[config.mk]
export PLATFORM = asap7
export DESIGN_NAME = sync_fifo_ctl
export DESIGN_NICKNAME = d
export VERILOG_FILES = /design/src/rtl/fifo_pkg.sv /design/src/rtl/fifo_mem.sv /design/src/rtl/sync_fifo_ctl.sv
export SDC_FILE = /design/constraint.sdc
export NUM_CORES = 1
export LEC_CHECK = 0
export BUFFER_PORTS_ARGS = -buffer_cell BUFx2_ASAP7_75t_R
export CAP_MARGIN = 0
export CORE_ASPECT_RATIO = 1.75
export CORE_MARGIN = 2.5
export CORE_UTILIZATION = 40
export CORNER = WC
export CTS_CLUSTER_DIAMETER = 20
export DETAILED_ROUTE_END_ITERATION = 7
export GPL_ROUTABILITY_DRIVEN = 0
export GPL_TIMING_DRIVEN = 0
export SLEW_MARGIN = 15
export SYNTH_ARGS = -nofsm -noshare
export SYNTH_HDL_FRONTEND = slang
export SYNTH_SLANG_ARGS = --single-unit
[constraint.sdc]
# times in ps, capacitances in fF
create_clock -name clk -period 405 [get_ports clk]
set_input_delay 20.25 -clock clk [delete_from_list [all_inputs] [get_ports clk]]
set_output_delay 20.25 -clock clk [all_outputs]
set_load 2 [all_outputs]
[src/rtl/fifo_pkg.sv]
// Shared constants and types for the single-clock FIFO.
// The enum selects between the registered-read and first-word-fall-through read paths.
package fifo_pkg;
  localparam int DSIZE_DEF = 8;
  localparam int ASIZE_DEF = 4;

  typedef logic [ASIZE_DEF:0] count_t;

  typedef enum logic {
    MODE_STD  = 1'b0,
    MODE_FWFT = 1'b1
  } fifo_mode_e;

  function automatic int depth_of(input int asize);
    return 1 << asize;
  endfunction
endpackage

[src/rtl/fifo_mem.sv]
// Simple dual-port RAM for the FIFO: synchronous write port and a read port.
// The read port can be registered (standard reads) or combinational (feeds the FWFT head register).
module fifo_mem
  import fifo_pkg::*;
#(
  parameter int DSIZE   = DSIZE_DEF,
  parameter int ASIZE   = ASIZE_DEF,
  parameter bit SYNC_RD = 1'b1
) (
  input  logic             clk,
  input  logic             rst,
  input  logic             i_we,
  input  logic [ASIZE-1:0] i_waddr,
  input  logic [DSIZE-1:0] i_wdata,
  input  logic             i_re,
  input  logic [ASIZE-1:0] i_raddr,
  output logic [DSIZE-1:0] o_rdata
);
  localparam int DEPTH = depth_of(ASIZE);

  logic [DSIZE-1:0] r_mem [DEPTH];

  always_ff @(posedge clk) begin
    if (i_we) r_mem[i_waddr] <= i_wdata;
  end

  if (SYNC_RD) begin : g_sync_rd
    logic [DSIZE-1:0] r_rdata;

    always_ff @(posedge clk) begin
      if (rst)       r_rdata <= '0;
      else if (i_re) r_rdata <= r_mem[i_raddr];
    end

    assign o_rdata = r_rdata;
  end else begin : g_async_rd
    logic w_unused;

    assign w_unused = rst ^ i_re;
    assign o_rdata  = r_mem[i_raddr];
  end
endmodule

[src/rtl/sync_fifo_ctl.sv]
// Single-clock FIFO controller: pointers, occupancy count, registered status flags,
// sticky error flags and an optional first-word-fall-through head register.
module sync_fifo_ctl
  import fifo_pkg::*;
#(
  parameter int DSIZE      = DSIZE_DEF,
  parameter int ASIZE      = ASIZE_DEF,
  parameter int FWFT       = 0,
  parameter int AFULL_LVL  = (1 << ASIZE) - 2,
  parameter int AEMPTY_LVL = 2
) (
  input  logic             clk,
  input  logic             rst,
  input  logic             winc,
  input  logic [DSIZE-1:0] wdata,
  output logic             wfull,
  output logic             wafull,
  output logic             wovf,
  input  logic             rinc,
  output logic [DSIZE-1:0] rdata,
  output logic             rempty,
  output logic             raempty,
  output logic             rudf,
  output logic [ASIZE:0]   count,
  input  logic             clr_err
);
  localparam int DEPTH = depth_of(ASIZE);
  localparam fifo_mode_e MODE = (FWFT != 0) ? MODE_FWFT : MODE_STD;
  localparam logic [ASIZE:0]   C_DEPTH  = (ASIZE+1)'(DEPTH);
  localparam logic [ASIZE:0]   C_AFULL  = (ASIZE+1)'(AFULL_LVL);
  localparam logic [ASIZE:0]   C_AEMPTY = (ASIZE+1)'(AEMPTY_LVL);
  localparam logic [ASIZE:0]   C_ONE    = (ASIZE+1)'(1);
  localparam logic [ASIZE-1:0] C_PINC   = ASIZE'(1);

  logic [ASIZE-1:0] r_wptr;
  logic [ASIZE-1:0] r_rptr;
  logic [ASIZE:0]   r_count;
  logic [ASIZE:0]   w_count_nxt;
  logic             r_wfull;
  logic             r_wafull;
  logic             r_rempty;
  logic             r_raempty;
  logic             r_wovf;
  logic             r_rudf;
  logic             w_wr_acc;
  logic             w_rd_acc;
  logic             w_mem_re;
  logic [DSIZE-1:0] w_mem_rdata;

  // Acceptance looks only at registered flags, which gives the full/empty precedence for free.
  assign w_wr_acc = winc && !r_wfull && !rst;
  assign w_rd_acc = rinc && !r_rempty && !rst;

  always_comb begin
    w_count_nxt = r_count;
    if (w_wr_acc && !w_rd_acc)      w_count_nxt = r_count + C_ONE;
    else if (!w_wr_acc && w_rd_acc) w_count_nxt = r_count - C_ONE;
  end

  always_ff @(posedge clk) begin
    if (rst) begin
      r_wptr    <= '0;
      r_rptr    <= '0;
      r_count   <= '0;
      r_wfull   <= 1'b0;
      r_wafull  <= 1'b0;
      r_raempty <= 1'b1;
      r_wovf    <= 1'b0;
      r_rudf    <= 1'b0;
    end else begin
      if (w_wr_acc) r_wptr <= r_wptr + C_PINC;
      if (w_mem_re) r_rptr <= r_rptr + C_PINC;
      r_count   <= w_count_nxt;
      r_wfull   <= (w_count_nxt == C_DEPTH);
      r_wafull  <= (w_count_nxt >= C_AFULL);
      r_raempty <= (w_count_nxt <= C_AEMPTY);
      // A new error in the same cycle as clr_err keeps the flag set.
      r_wovf    <= (winc && r_wfull) || (r_wovf && !clr_err);
      r_rudf    <= (rinc && r_rempty) || (r_rudf && !clr_err);
    end
  end

  fifo_mem #(
    .DSIZE  (DSIZE),
    .ASIZE  (ASIZE),
    .SYNC_RD(MODE == MODE_STD)
  ) u_mem (
    .clk    (clk),
    .rst    (rst),
    .i_we   (w_wr_acc),
    .i_waddr(r_wptr),
    .i_wdata(wdata),
    .i_re   (w_mem_re),
    .i_raddr(r_rptr),
    .o_rdata(w_mem_rdata)
  );

  if (MODE == MODE_STD) begin : g_std
    assign w_mem_re = w_rd_acc;
    assign rdata    = w_mem_rdata;

    always_ff @(posedge clk) begin
      if (rst) r_rempty <= 1'b1;
      else     r_rempty <= (w_count_nxt == '0);
    end
  end else begin : g_fwft
    logic [DSIZE-1:0] r_odata;
    logic             w_mem_empty;

    // count includes the head word, so memory is empty when count equals head-valid.
    assign w_mem_empty = (r_count == {{ASIZE{1'b0}}, !r_rempty});
    assign w_mem_re    = !rst && !w_mem_empty && (r_rempty || w_rd_acc);
    assign rdata       = r_odata;

    // r_rempty doubles as the inverted head-valid bit.
    always_ff @(posedge clk) begin
      if (rst) begin
        r_odata  <= '0;
        r_rempty <= 1'b1;
      end else if (w_mem_re) begin
        r_odata  <= w_mem_rdata;
        r_rempty <= 1'b0;
      end else if (w_rd_acc) begin
        r_rempty <= 1'b1;
      end
    end
  end

  assign wfull   = r_wfull;
  assign wafull  = r_wafull;
  assign wovf    = r_wovf;
  assign rempty  = r_rempty;
  assign raempty = r_raempty;
  assign rudf    = r_rudf;
  assign count   = r_count;

  a_not_full_and_empty: assert property (@(posedge clk) disable iff (rst) !(r_wfull && r_rempty));
  a_count_in_range:     assert property (@(posedge clk) disable iff (rst) r_count <= C_DEPTH);
endmodule

# Word level (Yosys, flattened, before mapping)
# Memories as Yosys holds them, arrays and structs flattened. A register that Yosys moved wholly into a read port is not among the register bits.
# Index checks and enable logic that the tools add are counted.
[op_classes]
add_sub_neg = 4
order_cmp = 2
n_eq_ne = 1
n_mux = 4
reduce_logical = 19
[ops]
columns = ["op", "count"]
rows = [
  ["logical AND 1 bit", 10],
  ["two-way mux 5 bit", 2],
  ["adder 4 x 1 -> 4 bit (second input constant)", 2],
  ["logical NOT 1 bit", 6],
  ["adder 5 x 1 -> 5 bit (second input constant)", 1],
  ["equality test 5 bit (second input constant)", 1],
  [">= comparator 5 x 4 -> 1 bit (second input constant)", 1],
  ["<= comparator 5 x 2 -> 1 bit (second input constant)", 1],
  ["logical NOT 5 bit", 1],
  ["subtractor 5 x 1 -> 5 bit (second input constant)", 1],
  ["logical OR 1 bit", 2],
  ["two-way mux 1 bit", 2],
]
[totals]
regBits = 19
mem_bits_rw = 128
in_bits = 13
wordCells = 40
memories = 1
[memory_table]
columns = ["name", "words", "word_bits", "rd", "rd_ports_with_merged_regs", "wr", "line", "source"]
rows = [
  ["u_mem.r_mem", 16, 8, 1, 1, 1, "fifo_mem.sv:21", "logic [DSIZE-1:0] r_mem [DEPTH];"],
]

# Logic depth before layout (Yosys ltp)
# Gate-level depths: netlist of run 1.
[depth]
depth_word = 8
depth_mapped = 8
depth_no_buf = 6

# By module
# A second synthesis of run 1 with hierarchy kept.
[hier_totals]
cells_unflattened = 831
hier_area_um2 = 107.600
[modules_own_cells]
columns = ["mod", "instances", "cells_per_inst", "area_per_inst_um2"]
rows = [
  ["fifo_mem", 1, 715, 92.612],
  ["sync_fifo_ctl", 1, 116, 14.988],
]

# Least setup slack after synthesis of run 1
# No wires, ideal clock.
[synth_path]
path_type = "flip-flop to flip-flop"
startpoint = "register r_wptr[2]"
endpoint = "memory u_mem.r_mem[15][6] (netlist name)"
setup_time_ps = 28.3
arrival_ps = 371.5
t_required_ps = 376.7
path_slack_ps = 5.2
path_stages_with_launch = 8
period_less_slack_ps = 399.8
cell_sequence = "DFFHQNx1 OR3x1 OR4x1 OR2x2 BUFx6f BUFx12f NAND2x2 OA21x2"
[synth_rtl]
columns = ["item", "line", "source"]
rows = [
  ["start: declaration", "sync_fifo_ctl.sv:35", "logic [ASIZE-1:0] r_wptr;"],
  ["start signal: assignment", "sync_fifo_ctl.sv:71", "if (w_wr_acc) r_wptr <= r_wptr + C_PINC;"],
  ["end: declaration", "fifo_mem.sv:21", ""],
]
# Straight into the memory's write port.

# Worst setup path in the final report of run 1
[layout_path]
startpoint = "register r_wptr[2]"
endpoint = "memory u_mem.r_mem[15][6] (netlist name)"
# Straight into the memory's write port.

==> impl_metrics.toml, run 1 <==
[finish]
fin_area_sq_um = 127.5
layout-drive-gt1-share = 0.3368
fin_util = 0.4857
instances_no_fill = 1123
areaGrowthSynthToFinish_pct = 19.15
finalNetCount = 966
layout_common_cells = "DFFHQNx1, AO21x1, NOR2x1"
n_antenna_cell = 0
fillers = 1371
final_common_cell = "DFFHQNx1"

[clocking]
cts_tree = "built"
cts_buffers = 17
cts_max_path_buffers = 2
clock-sinks = 155
clk_latency_ps = 116
root_buffer = "BUFx8"
h-tree-depth = 4
cts.reportedPaths.clkPinSlew_ps = 19

[run]
cap_violations = 0

[synthesis]
synth_nets = 866
synthCells = 853
yosysSeqAreaShare = 0.4222
synth_warnings = 1
syn-cell-area_sq_um = 107.0
ys_ff_latch = 155
syn_avg_cell_area_sq_um = 0.1255
ys_types = 34

[worst_setup_path]
cp.arrival_ps = 499
crit_chain = "OR3x1 > OR4x1 > OR2x2 > BUFx6f > BUFx12f > NAND2x2 > OA21x2"
cpPeakStageDelay_ps = 85
crit_family = "simple AND/OR/NAND/NOR gates"
timing.critical_path.buf_inv = 2
criticalPathCategory = "reg -> reg"
cp.required_ps = 496
cp_slowest_cell = "DFFHQNx1"
cp-start-kind = "register"
reg2reg_slack_ps = -3
cp_max_fo = 10
end_kind = "register"

[sta]
layout_min_cycle_time_ps = 407.6
rsz0062_at_grt = "true"
report.final.slew_viol_count = 0
worst_pin_slew_ps = 131.4
worst_hold_slack_ps = 6.354
period_share = 1.007
tns_ps = -2.647
relSlewSlack = 0.5892
fmax_mhz = 2453
setup_slack_ps = -2.647
setup_viol = 1
fin_skew_ps = 10.61
finalHoldViolations = 0

[floorplan]
core_sq_um = 262.6
dieHeight_um = 26.64
die-area_sq_um = 462.6
start_util = 0.4076
num_rows = 79
io_pins = 32
die_w_um = 17.37

[global_route]
grt-ovfl-total = 0
grt_pass1_wl_mm = 3.833
grtUsagem3 = 0.1639
grt_max_degree = 17
grt_use_total = 0.06819
grt_busiest_layer = "M3"
use_m4 = 0.01690
use_m2 = 0.1263
first_global_vias = 6822

[routing]
wire_per_inst_um = 2.320
drc = 0
drtAntennaViolNets = 0
routed_wl_mm = 2.605
vias_per_cell = 6.654
via_count = 7473
firstDrtPassIters = 4
drt_iter0_markers = 124

[worst_hold_path]
min-delay-path-class = "in -> reg"

[power_and_ir_drop]
p_total_mw = 1.210
leakage_nw = 1686
p_per_area_nw_per_um2 = 9488
peakVddDrop_v = 0.003575

[placed_design]
postPlaceCellArea_sq_um = 113.9
place_ws_ps = -39.27
dp.cells = 1042
dp_hpwl_mm = 1.894
port_buffers = 31

[run_status]
status = "complete, but fails checks"
violations = "setup timing"
-- flip-flops by register name, indices dropped and copies added (netlist names), 4 cells and up --
signal	flops
count	5
r_rptr	4
r_wptr	4
u_mem.o_rdata	8
u_mem.r_mem	128
-- kinds of logic after synthesis --
group	after synthesis	share of synthesized area
DFF	155	0.4222
and+or+nand+nor	274	0.2329
AOI/OAI and AO/OA	257	0.2385
xor gates and xnor gates	10	0.01525
buffers and inverters	157	0.09112
-- final cells by class --
| cell class | count | area [sq um] | area share |
|---|---|---|---|
| well taps | 158 | 4.607 | 0.03612 |
| clock inverters | 3 | 0.2187 | 0.001715 |
| plain buffers | 61 | 6.474 | 0.05075 |
| flip-flops and latches | 155 | 45.20 | 0.3544 |
| repair buffers | 84 | 6.211 | 0.04870 |
| inverters | 93 | 4.126 | 0.03235 |
| clock buffers | 28 | 8.486 | 0.06653 |
| multi-input cells | 541 | 52.23 | 0.4095 |
-- routing by layer --
layer | vias up | wire length [um]
M1 | 3006 | -
M2 | 4162 | 915
M3 | 261 | 1491
M4 | 44 | 133
M5 | 0 | 66
M6 | 0 | 0
M7 | - | 0
-- power by group --
part / switching (mW) / total [mW] / internal (mW)
Combinational: 0.0976 / 0.228 / 0.130
Sequential: 0.0324 / 0.470 / 0.437
Clock: 0.155 / 0.512 / 0.357
Total: 0.285 / 1.21 / 0.924
-- final timing paths --
path	to	cells past startpoint	startpoint
max	u_mem.r_mem[15][6]$_DFFE_PP_	7	r_wptr[2]$_SDFFE_PP0P_
min reg2reg	u_mem.r_mem[4][3]$_DFFE_PP_	2	u_mem.r_mem[4][3]$_DFFE_PP_
max reg2reg	u_mem.r_mem[15][6]$_DFFE_PP_	7	r_wptr[2]$_SDFFE_PP0P_
min	rudf$_SDFF_PP0_	4	rinc
-- cells in the mapped netlist (all sizes together) --
master / instances / share of area
OR3: 27 / 0.022
OAI22: 1 / 0.0014
NOR3: 1 / 0.0015
OA211: 56 / 0.061
OA21: 44 / 0.042
OAI21: 1 / 0.0011
NAND3: 1 / 0.0027
INV: 93 / 0.038
OR5: 2 / 0.0022
AO22: 2 / 0.0025
DFFHQN: 155 / 0.42
OA22: 1 / 0.0014
AOI21: 1 / 0.0011
XNOR2: 9 / 0.014
AO33: 8 / 0.011
AND2: 13 / 0.012
AO21: 142 / 0.12
NOR2: 114 / 0.097
BUF: 64 / 0.053
NAND2: 95 / 0.078
OR2: 3 / 0.0025
AO32: 1 / 0.0011
OR4: 3 / 0.0029
AND3: 15 / 0.012
XOR2: 1 / 0.0015
-- worst register-to-register path, stage delays in order (launching register included) --
cell and delay [ps]:
DFFHQNx1 85, OR3x1 61, OR4x1 76, OR2x2 46, BUFx6f 34, BUFx12f 37, NAND2x2 14, OA21x2 33
-- what timing repair did --
item                                    in CTS  in global routing
resized for setup                           18                 25
pin swaps                                    4                 10
cloned                                       0                  1
setup buffers                               11                 19
endpoints found under the setup margin      22                 43
hold buffers                                22                  0
hold endpoints to repair                    51                  0
Note: power is estimated with default switching activity, not from simulation.
==> run 2: changes to the inputs <==
Settings changed: CORE_MARGIN 2.5 to 3.
==> run 2 against run 1 <==
Net effect: the run now ends clean; power down 5.8%; via count grew 0.84%; sequential power about the same; final cell count rose by 1.2%; clock power fell by 14%; clock skew fell by 1.0 ps; die area rose by 9.7%; count of clock-buffer cells in the layout increased by 2; critical path depth is the same; fmax is 2.1% higher; critical path type unchanged; largest power group is now registers.
==> impl_metrics.toml, run 2 (synthesis results as in run 1) <==
[power_and_ir_drop]
power_frac_seq = 0.412
intPower_mw = 0.8586
peakVddDrop_v = 0.003548
p_total_mw = 1.140
switching_share = 0.2450
p_switching_mw = 0.2792
p_per_area_nw_per_um2 = 8977
power_frac_comb = 0.200
leakage_nw = 1664
clkPwrFrac = 0.387

[global_route]
grt-ovfl-total = 0
grt_pass1_wl_mm = 3.888
grt_max_degree = 17
first_global_vias = 6672
grt_use_total = 0.06249

[placed_design]
dp_hpwl_mm = 1.919
port_buffers = 31
dp.cells = 1042

[routing]
via_count = 7536
firstDrtPassIters = 4
drc = 0
drt_iter0_markers = 185
wire_per_inst_um = 2.342
drtAntennaViolNets = 0
vias_per_cell = 6.634
routed_wl_mm = 2.660

[sta]
finalHoldViolations = 0
fmax_mhz = 2504
worst_pin_slew_ps = 134.1
setup_viol = 0
relSlewSlack = 0.5809
layout_min_cycle_time_ps = 399.3
report.final.slew_viol_count = 0
fin_skew_ps = 9.588
period_share = 0.9860
rsz0062_at_grt = "true"

[clocking]
h-tree-depth = 4
cts_buffers = 17
root_buffer = "BUFx8"
cts_tree = "built"
clock-sinks = 155
cts_max_path_buffers = 2
cts.reportedPaths.clkPinSlew_ps = 19
clk_latency_ps = 115

[finish]
regMostFlops = "u_mem.r_mem"
instances_no_fill = 1136
finalNetCount = 978
n_antenna_cell = 0
layout_common_cells = "DFFHQNx1, AO21x1, BUFx2"
largest_register_ffs = 128
areaGrowthSynthToFinish_pct = 18.58
layout-drive-gt1-share = 0.3456
final_common_cell = "DFFHQNx1"

[worst_setup_path]
cpPeakStageDelay_ps = 79
cp_max_fo = 10
startpoint = "r_rptr[1]$_SDFFE_PP0P_"
reg2reg_slack_ps = 6
cp.arrival_ps = 501
path_common_cell = "BUFx6f"
cp-start-kind = "register"
ff2ff_path_depth = 7
cp-endpoint = "u_mem.o_rdata[2]$_SDFFE_PP0P_"
crit-reg2reg-launch = "r_rptr[1]$_SDFFE_PP0P_"
cp.required_ps = 507
cp_slowest_cell = "DFFHQNx1"
r2r-end = "u_mem.o_rdata[2]$_SDFFE_PP0P_"
end_kind = "register"
criticalPathCategory = "reg -> reg"
crit_chain = "BUFx6f > BUFx12f > BUFx6f > OA211x2 > OR3x1 > AO33x2 > AO21x1"

[worst_hold_path]
min-delay-path-class = "in -> reg"

[run]
cap_violations = 0

[floorplan]
die-area_sq_um = 507.7
start_util = 0.4076
num_rows = 79
dieHeight_um = 27.64
io_pins = 32
die_w_um = 18.37
core_sq_um = 262.6

[run_status]
status = "finished clean"
[run 2: final cells by class]
class,instances,area (sq um)
multi-input combinational,541,52.31
fill,1413,135.7
timing repair buffer,98,7.246
clock inverter,2,0.1458
tap,158,4.607
buffer,59,6.022
clock buffer,30,7.275
sequential,155,45.20
inverter,93,4.126
[run 2: layer usage]
metal / wire, um / track usage
M2: 947 / 0.1161
M3: 1502 / 0.1481
M4: 130 / 0.01538
M5: 79 / 0.01911
M6: 0 / 0
M7: 0 / 0
[run 2: worst min-delay path by stage]
stage / start / endpoint / slack [ps] / cells past startpoint
2_1_floorplan: wdata[6] / u_mem.r_mem[10][6]$_DFFE_PP_ / 33 / 1
3_3_place_gp: wdata[6] / u_mem.r_mem[8][6]$_DFFE_PP_ / 79 / 2
3_5_place_dp: wdata[6] / u_mem.r_mem[10][6]$_DFFE_PP_ / 79 / 2
4_1_cts: winc / r_wptr[1]$_SDFFE_PP0P_ / 0.6 / 4
5_1_grt: winc / wovf$_SDFF_PP0_ / 7 / 4
6_report: winc / wovf$_SDFF_PP0_ / 10 / 4
[run 2: timing repair]
| item | 4_1_cts | 5_1_grt |
|---|---|---|
| setup endpoints to repair | 57 | 45 |
| resized for setup | 17 | 20 |
| cloned | 0 | 1 |
| pin swaps | 6 | 13 |
| hold endpoints to repair | 51 | 1 |
| hold buffers | 22 | 1 |
| setup buffers | 9 | 35 |
[run 2: worst max-delay path, delay by kind of cell (launching register included)]
family	cells	cell delay, ps
AOI/OAI and AO/OA	3	148
buffers and inverters	3	102
DFF	1	79
and+or+nand+nor	1	55
[run 2: power by group through the flow]
| stage | clock network, mW | logic, mW | registers [mW] |
|---|---|---|---|
| 6_report | 0.441 | 0.228 | 0.470 |
| 2_1_floorplan | 0 | 0.184 | 0.477 |
| 3_3_place_gp | 0 | 0.218 | 0.480 |
| 4_1_cts | 0.446 | 0.226 | 0.470 |
| 5_1_grt | 0.458 | 0.238 | 0.472 |
| 3_5_place_dp | 0 | 0.219 | 0.480 |
[run 2: per-stage QoR]
| stage | util | area, sq um | hold WS [ps] | setup slack [ps] | TNS [ps] |
|---|---|---|---|---|---|
| finish | 0.4833 | 126.9 | 9.591 | 5.677 | 0 |
| global route | 0.4833 | 126.9 | 6.574 | -1.080 | -1.781 |
| CTS | 0.4714 | 123.8 | 0.5563 | 0.2470 | 0 |
| detailed placement | 0.4338 | 113.9 | 78.89 | -44.25 | -451.0 |
| global placement | 0.4338 | 113.9 | 78.51 | -41.75 | -460.8 |
| floorplan | - | 107.0 | 32.97 | 5.215 | 0 |
==> run 3: changes to the inputs <==
Settings changed: CTS_BUF_LIST from default to BUFx8_ASAP7_75t_R BUFx16f_ASAP7_75t_R, GPL_ROUTABILITY_DRIVEN 0 to 1.
==> run 3 against run 2 <==
Net effect: setup slack better by 0.32 ps; via count rose by 0.78%; first-iteration DRC count grew 11%; critical path type unchanged; sequential share of layout area up 0.11 points.
==> impl_metrics.toml, run 3 (synthesis results as in run 1) <==
[worst_hold_path]
min_to = "wovf$_SDFF_PP0_"
hp-start = "winc"
min-delay-path-class = "in -> reg"
whs_path_depth = 4

[sta]
finalHoldViolations = 0
setup_slack_ps = 5.997
fin_skew_ps = 10.61
setup_viol = 0
relSlewSlack = 0.5854
fmax_mhz = 2506
report.final.slew_viol_count = 0
rsz0062_at_grt = "true"
worst_pin_slew_ps = 132.7
layout_min_cycle_time_ps = 399.0
worst_hold_slack_ps = 9.511
period_share = 0.9852

[power_and_ir_drop]
clkPwrFrac = 0.378
p_per_area_nw_per_um2 = 8880
leakage_nw = 1655
p_switching_mw = 0.2793
switching_share = 0.2485
p_total_mw = 1.124
power_frac_comb = 0.203
intPower_mw = 0.8427
peakVddDrop_v = 0.003339
power_frac_seq = 0.418

[finish]
multiInputGateArea_sq_um = 52.25
areaGrowthSynthToFinish_pct = 18.21
n_antenna_cell = 0
fillers = 1423
finalNetCount = 977
layout.area.seq_sq_um = 45.20
final_common_cell = "DFFHQNx1"
layout-drive-gt1-share = 0.3408
regMostFlops = "u_mem.r_mem"
largest_register_ffs = 128
layout_common_cells = "DFFHQNx1, AO21x1, BUFx2"

[routing]
firstDrtPassIters = 4
drtAntennaViolNets = 0
drt_iter0_markers = 206
vias_per_cell = 6.692
wire_per_inst_um = 2.352
routed_wl_mm = 2.669
drc = 0
via_count = 7595

[global_route]
grt_pass1_wl_mm = 3.883
grt_use_total = 0.06245
first_global_vias = 6654
grt_max_degree = 17
grt-ovfl-total = 0

[clocking]
cts_tree = "built"
cts.reportedPaths.clkPinSlew_ps = 19
cts_max_path_buffers = 2
clk_latency_ps = 116
clock-sinks = 155
root_buffer = "BUFx8"
h-tree-depth = 4
cts_buffers = 17

[worst_setup_path]
cp_max_fo = 4
ff2ff_path_depth = 7
timing.critical_path.buf_inv = 1
end_kind = "register"
cpPeakStageDelay_ps = 73
cp.arrival_ps = 488
crit_family = "simple AND/OR/NAND/NOR gates"
cp.required_ps = 494
cp_slowest_cell = "DFFHQNx1"
crit-reg2reg-launch = "count[1]$_SDFF_PP0_"
r2r-end = "wafull$_SDFF_PP0_"
crit_chain = "BUFx3 > OR4x1 > OR3x1 > OA22x2 > XNOR2x1 > NOR2x2 > AO21x2"
criticalPathCategory = "reg -> reg"
reg2reg_slack_ps = 6
cp-start-kind = "register"

[run_status]
status = "finished clean"

[placed_design]
place_ws_ps = -44.25
place_congestion = 0.5829
dp_hpwl_mm = 1.919
port_buffers = 31

[floorplan]
io_pins = 32
start_util = 0.4076
num_rows = 79
core_sq_um = 262.6
dieHeight_um = 27.64
die-area_sq_um = 507.7
die_w_um = 18.37

[run]
cap_violations = 0
## run 3: how the worst max path moves through the flow
stage	slack [ps]	to	from	cells past startpoint
2_1_floorplan	5	u_mem.r_mem[15][6]$_DFFE_PP_	r_wptr[2]$_SDFFE_PP0P_	7
3_3_place_gp	-42	u_mem.o_rdata[4]$_SDFFE_PP0P_	r_rptr[0]$_SDFFE_PP0P_	6
3_5_place_dp	-44	u_mem.o_rdata[4]$_SDFFE_PP0P_	r_rptr[0]$_SDFFE_PP0P_	6
4_1_cts	0.08	u_mem.o_rdata[4]$_SDFFE_PP0P_	r_rptr[0]$_SDFFE_PP0P_	6
5_1_grt	-4	u_mem.r_mem[6][6]$_DFFE_PP_	r_wptr[1]$_SDFFE_PP0P_	7
6_report	6	wafull$_SDFF_PP0_	count[1]$_SDFF_PP0_	7
## run 3: worst reg2reg max path, delay by kind of cell (launching register included)
family,cells,stage delay [ps]
AND/OR/NAND/NOR,3,140
AO/OA/AOI/OAI,2,81
flip-flops,1,73
XOR/XNOR,1,42
buffers and inverters,1,37
## run 3: layer usage
layer	track usage	wire length, um
M2	0.1162	960
M3	0.1478	1501
M4	0.01584	125
M5	0.01888	83
M6	0	0
M7	0	0
## run 3: stage by stage
| stage | TNS [ps] | util | instances | instance area, sq um |
|---|---|---|---|---|
| 3_5_place_dp | -451.0 | 0.4338 | 1042 | 113.9 |
| 5_1_grt | -5.849 | 0.4818 | 1135 | 126.5 |
| 6_report | 0 | 0.4818 | 1135 | 126.5 |
| 4_1_cts | 0 | 0.4703 | 1102 | 123.5 |
| 3_3_place_gp | -460.8 | 0.4338 | 1042 | 113.9 |
| 2_1_floorplan | 0 | - | 853 | 107.0 |
## run 3: cell type report
type / instances / area share
clock buffer: 24 / 0.05277
multi-input combinational: 541 / 0.4130
inverter: 93 / 0.03261
timing repair buffer: 97 / 0.05669
sequential: 155 / 0.3572
clock inverter: 8 / 0.003572
buffer: 59 / 0.04782
tap: 158 / 0.03641
## run 3: timing repair
| item | 4_1_cts | 5_1_grt |
|---|---|---|
| resized for setup | 17 | 20 |
| setup endpoints to repair | 57 | 46 |
| setup buffers | 9 | 34 |
| cloned | 0 | 1 |
| pin swaps | 6 | 13 |
| endpoints found under the hold margin | 51 | 1 |
| hold buffers | 22 | 1 |
## run 3: power groups by stage
| stage | Sequential, mW | Clock [mW] | Combinational [mW] |
|---|---|---|---|
| 3_5_place_dp | 0.480 | 0 | 0.219 |
| 6_report | 0.470 | 0.425 | 0.229 |
| 2_1_floorplan | 0.477 | 0 | 0.184 |
| 3_3_place_gp | 0.480 | 0 | 0.218 |
| 5_1_grt | 0.472 | 0.442 | 0.238 |
| 4_1_cts | 0.470 | 0.429 | 0.226 |
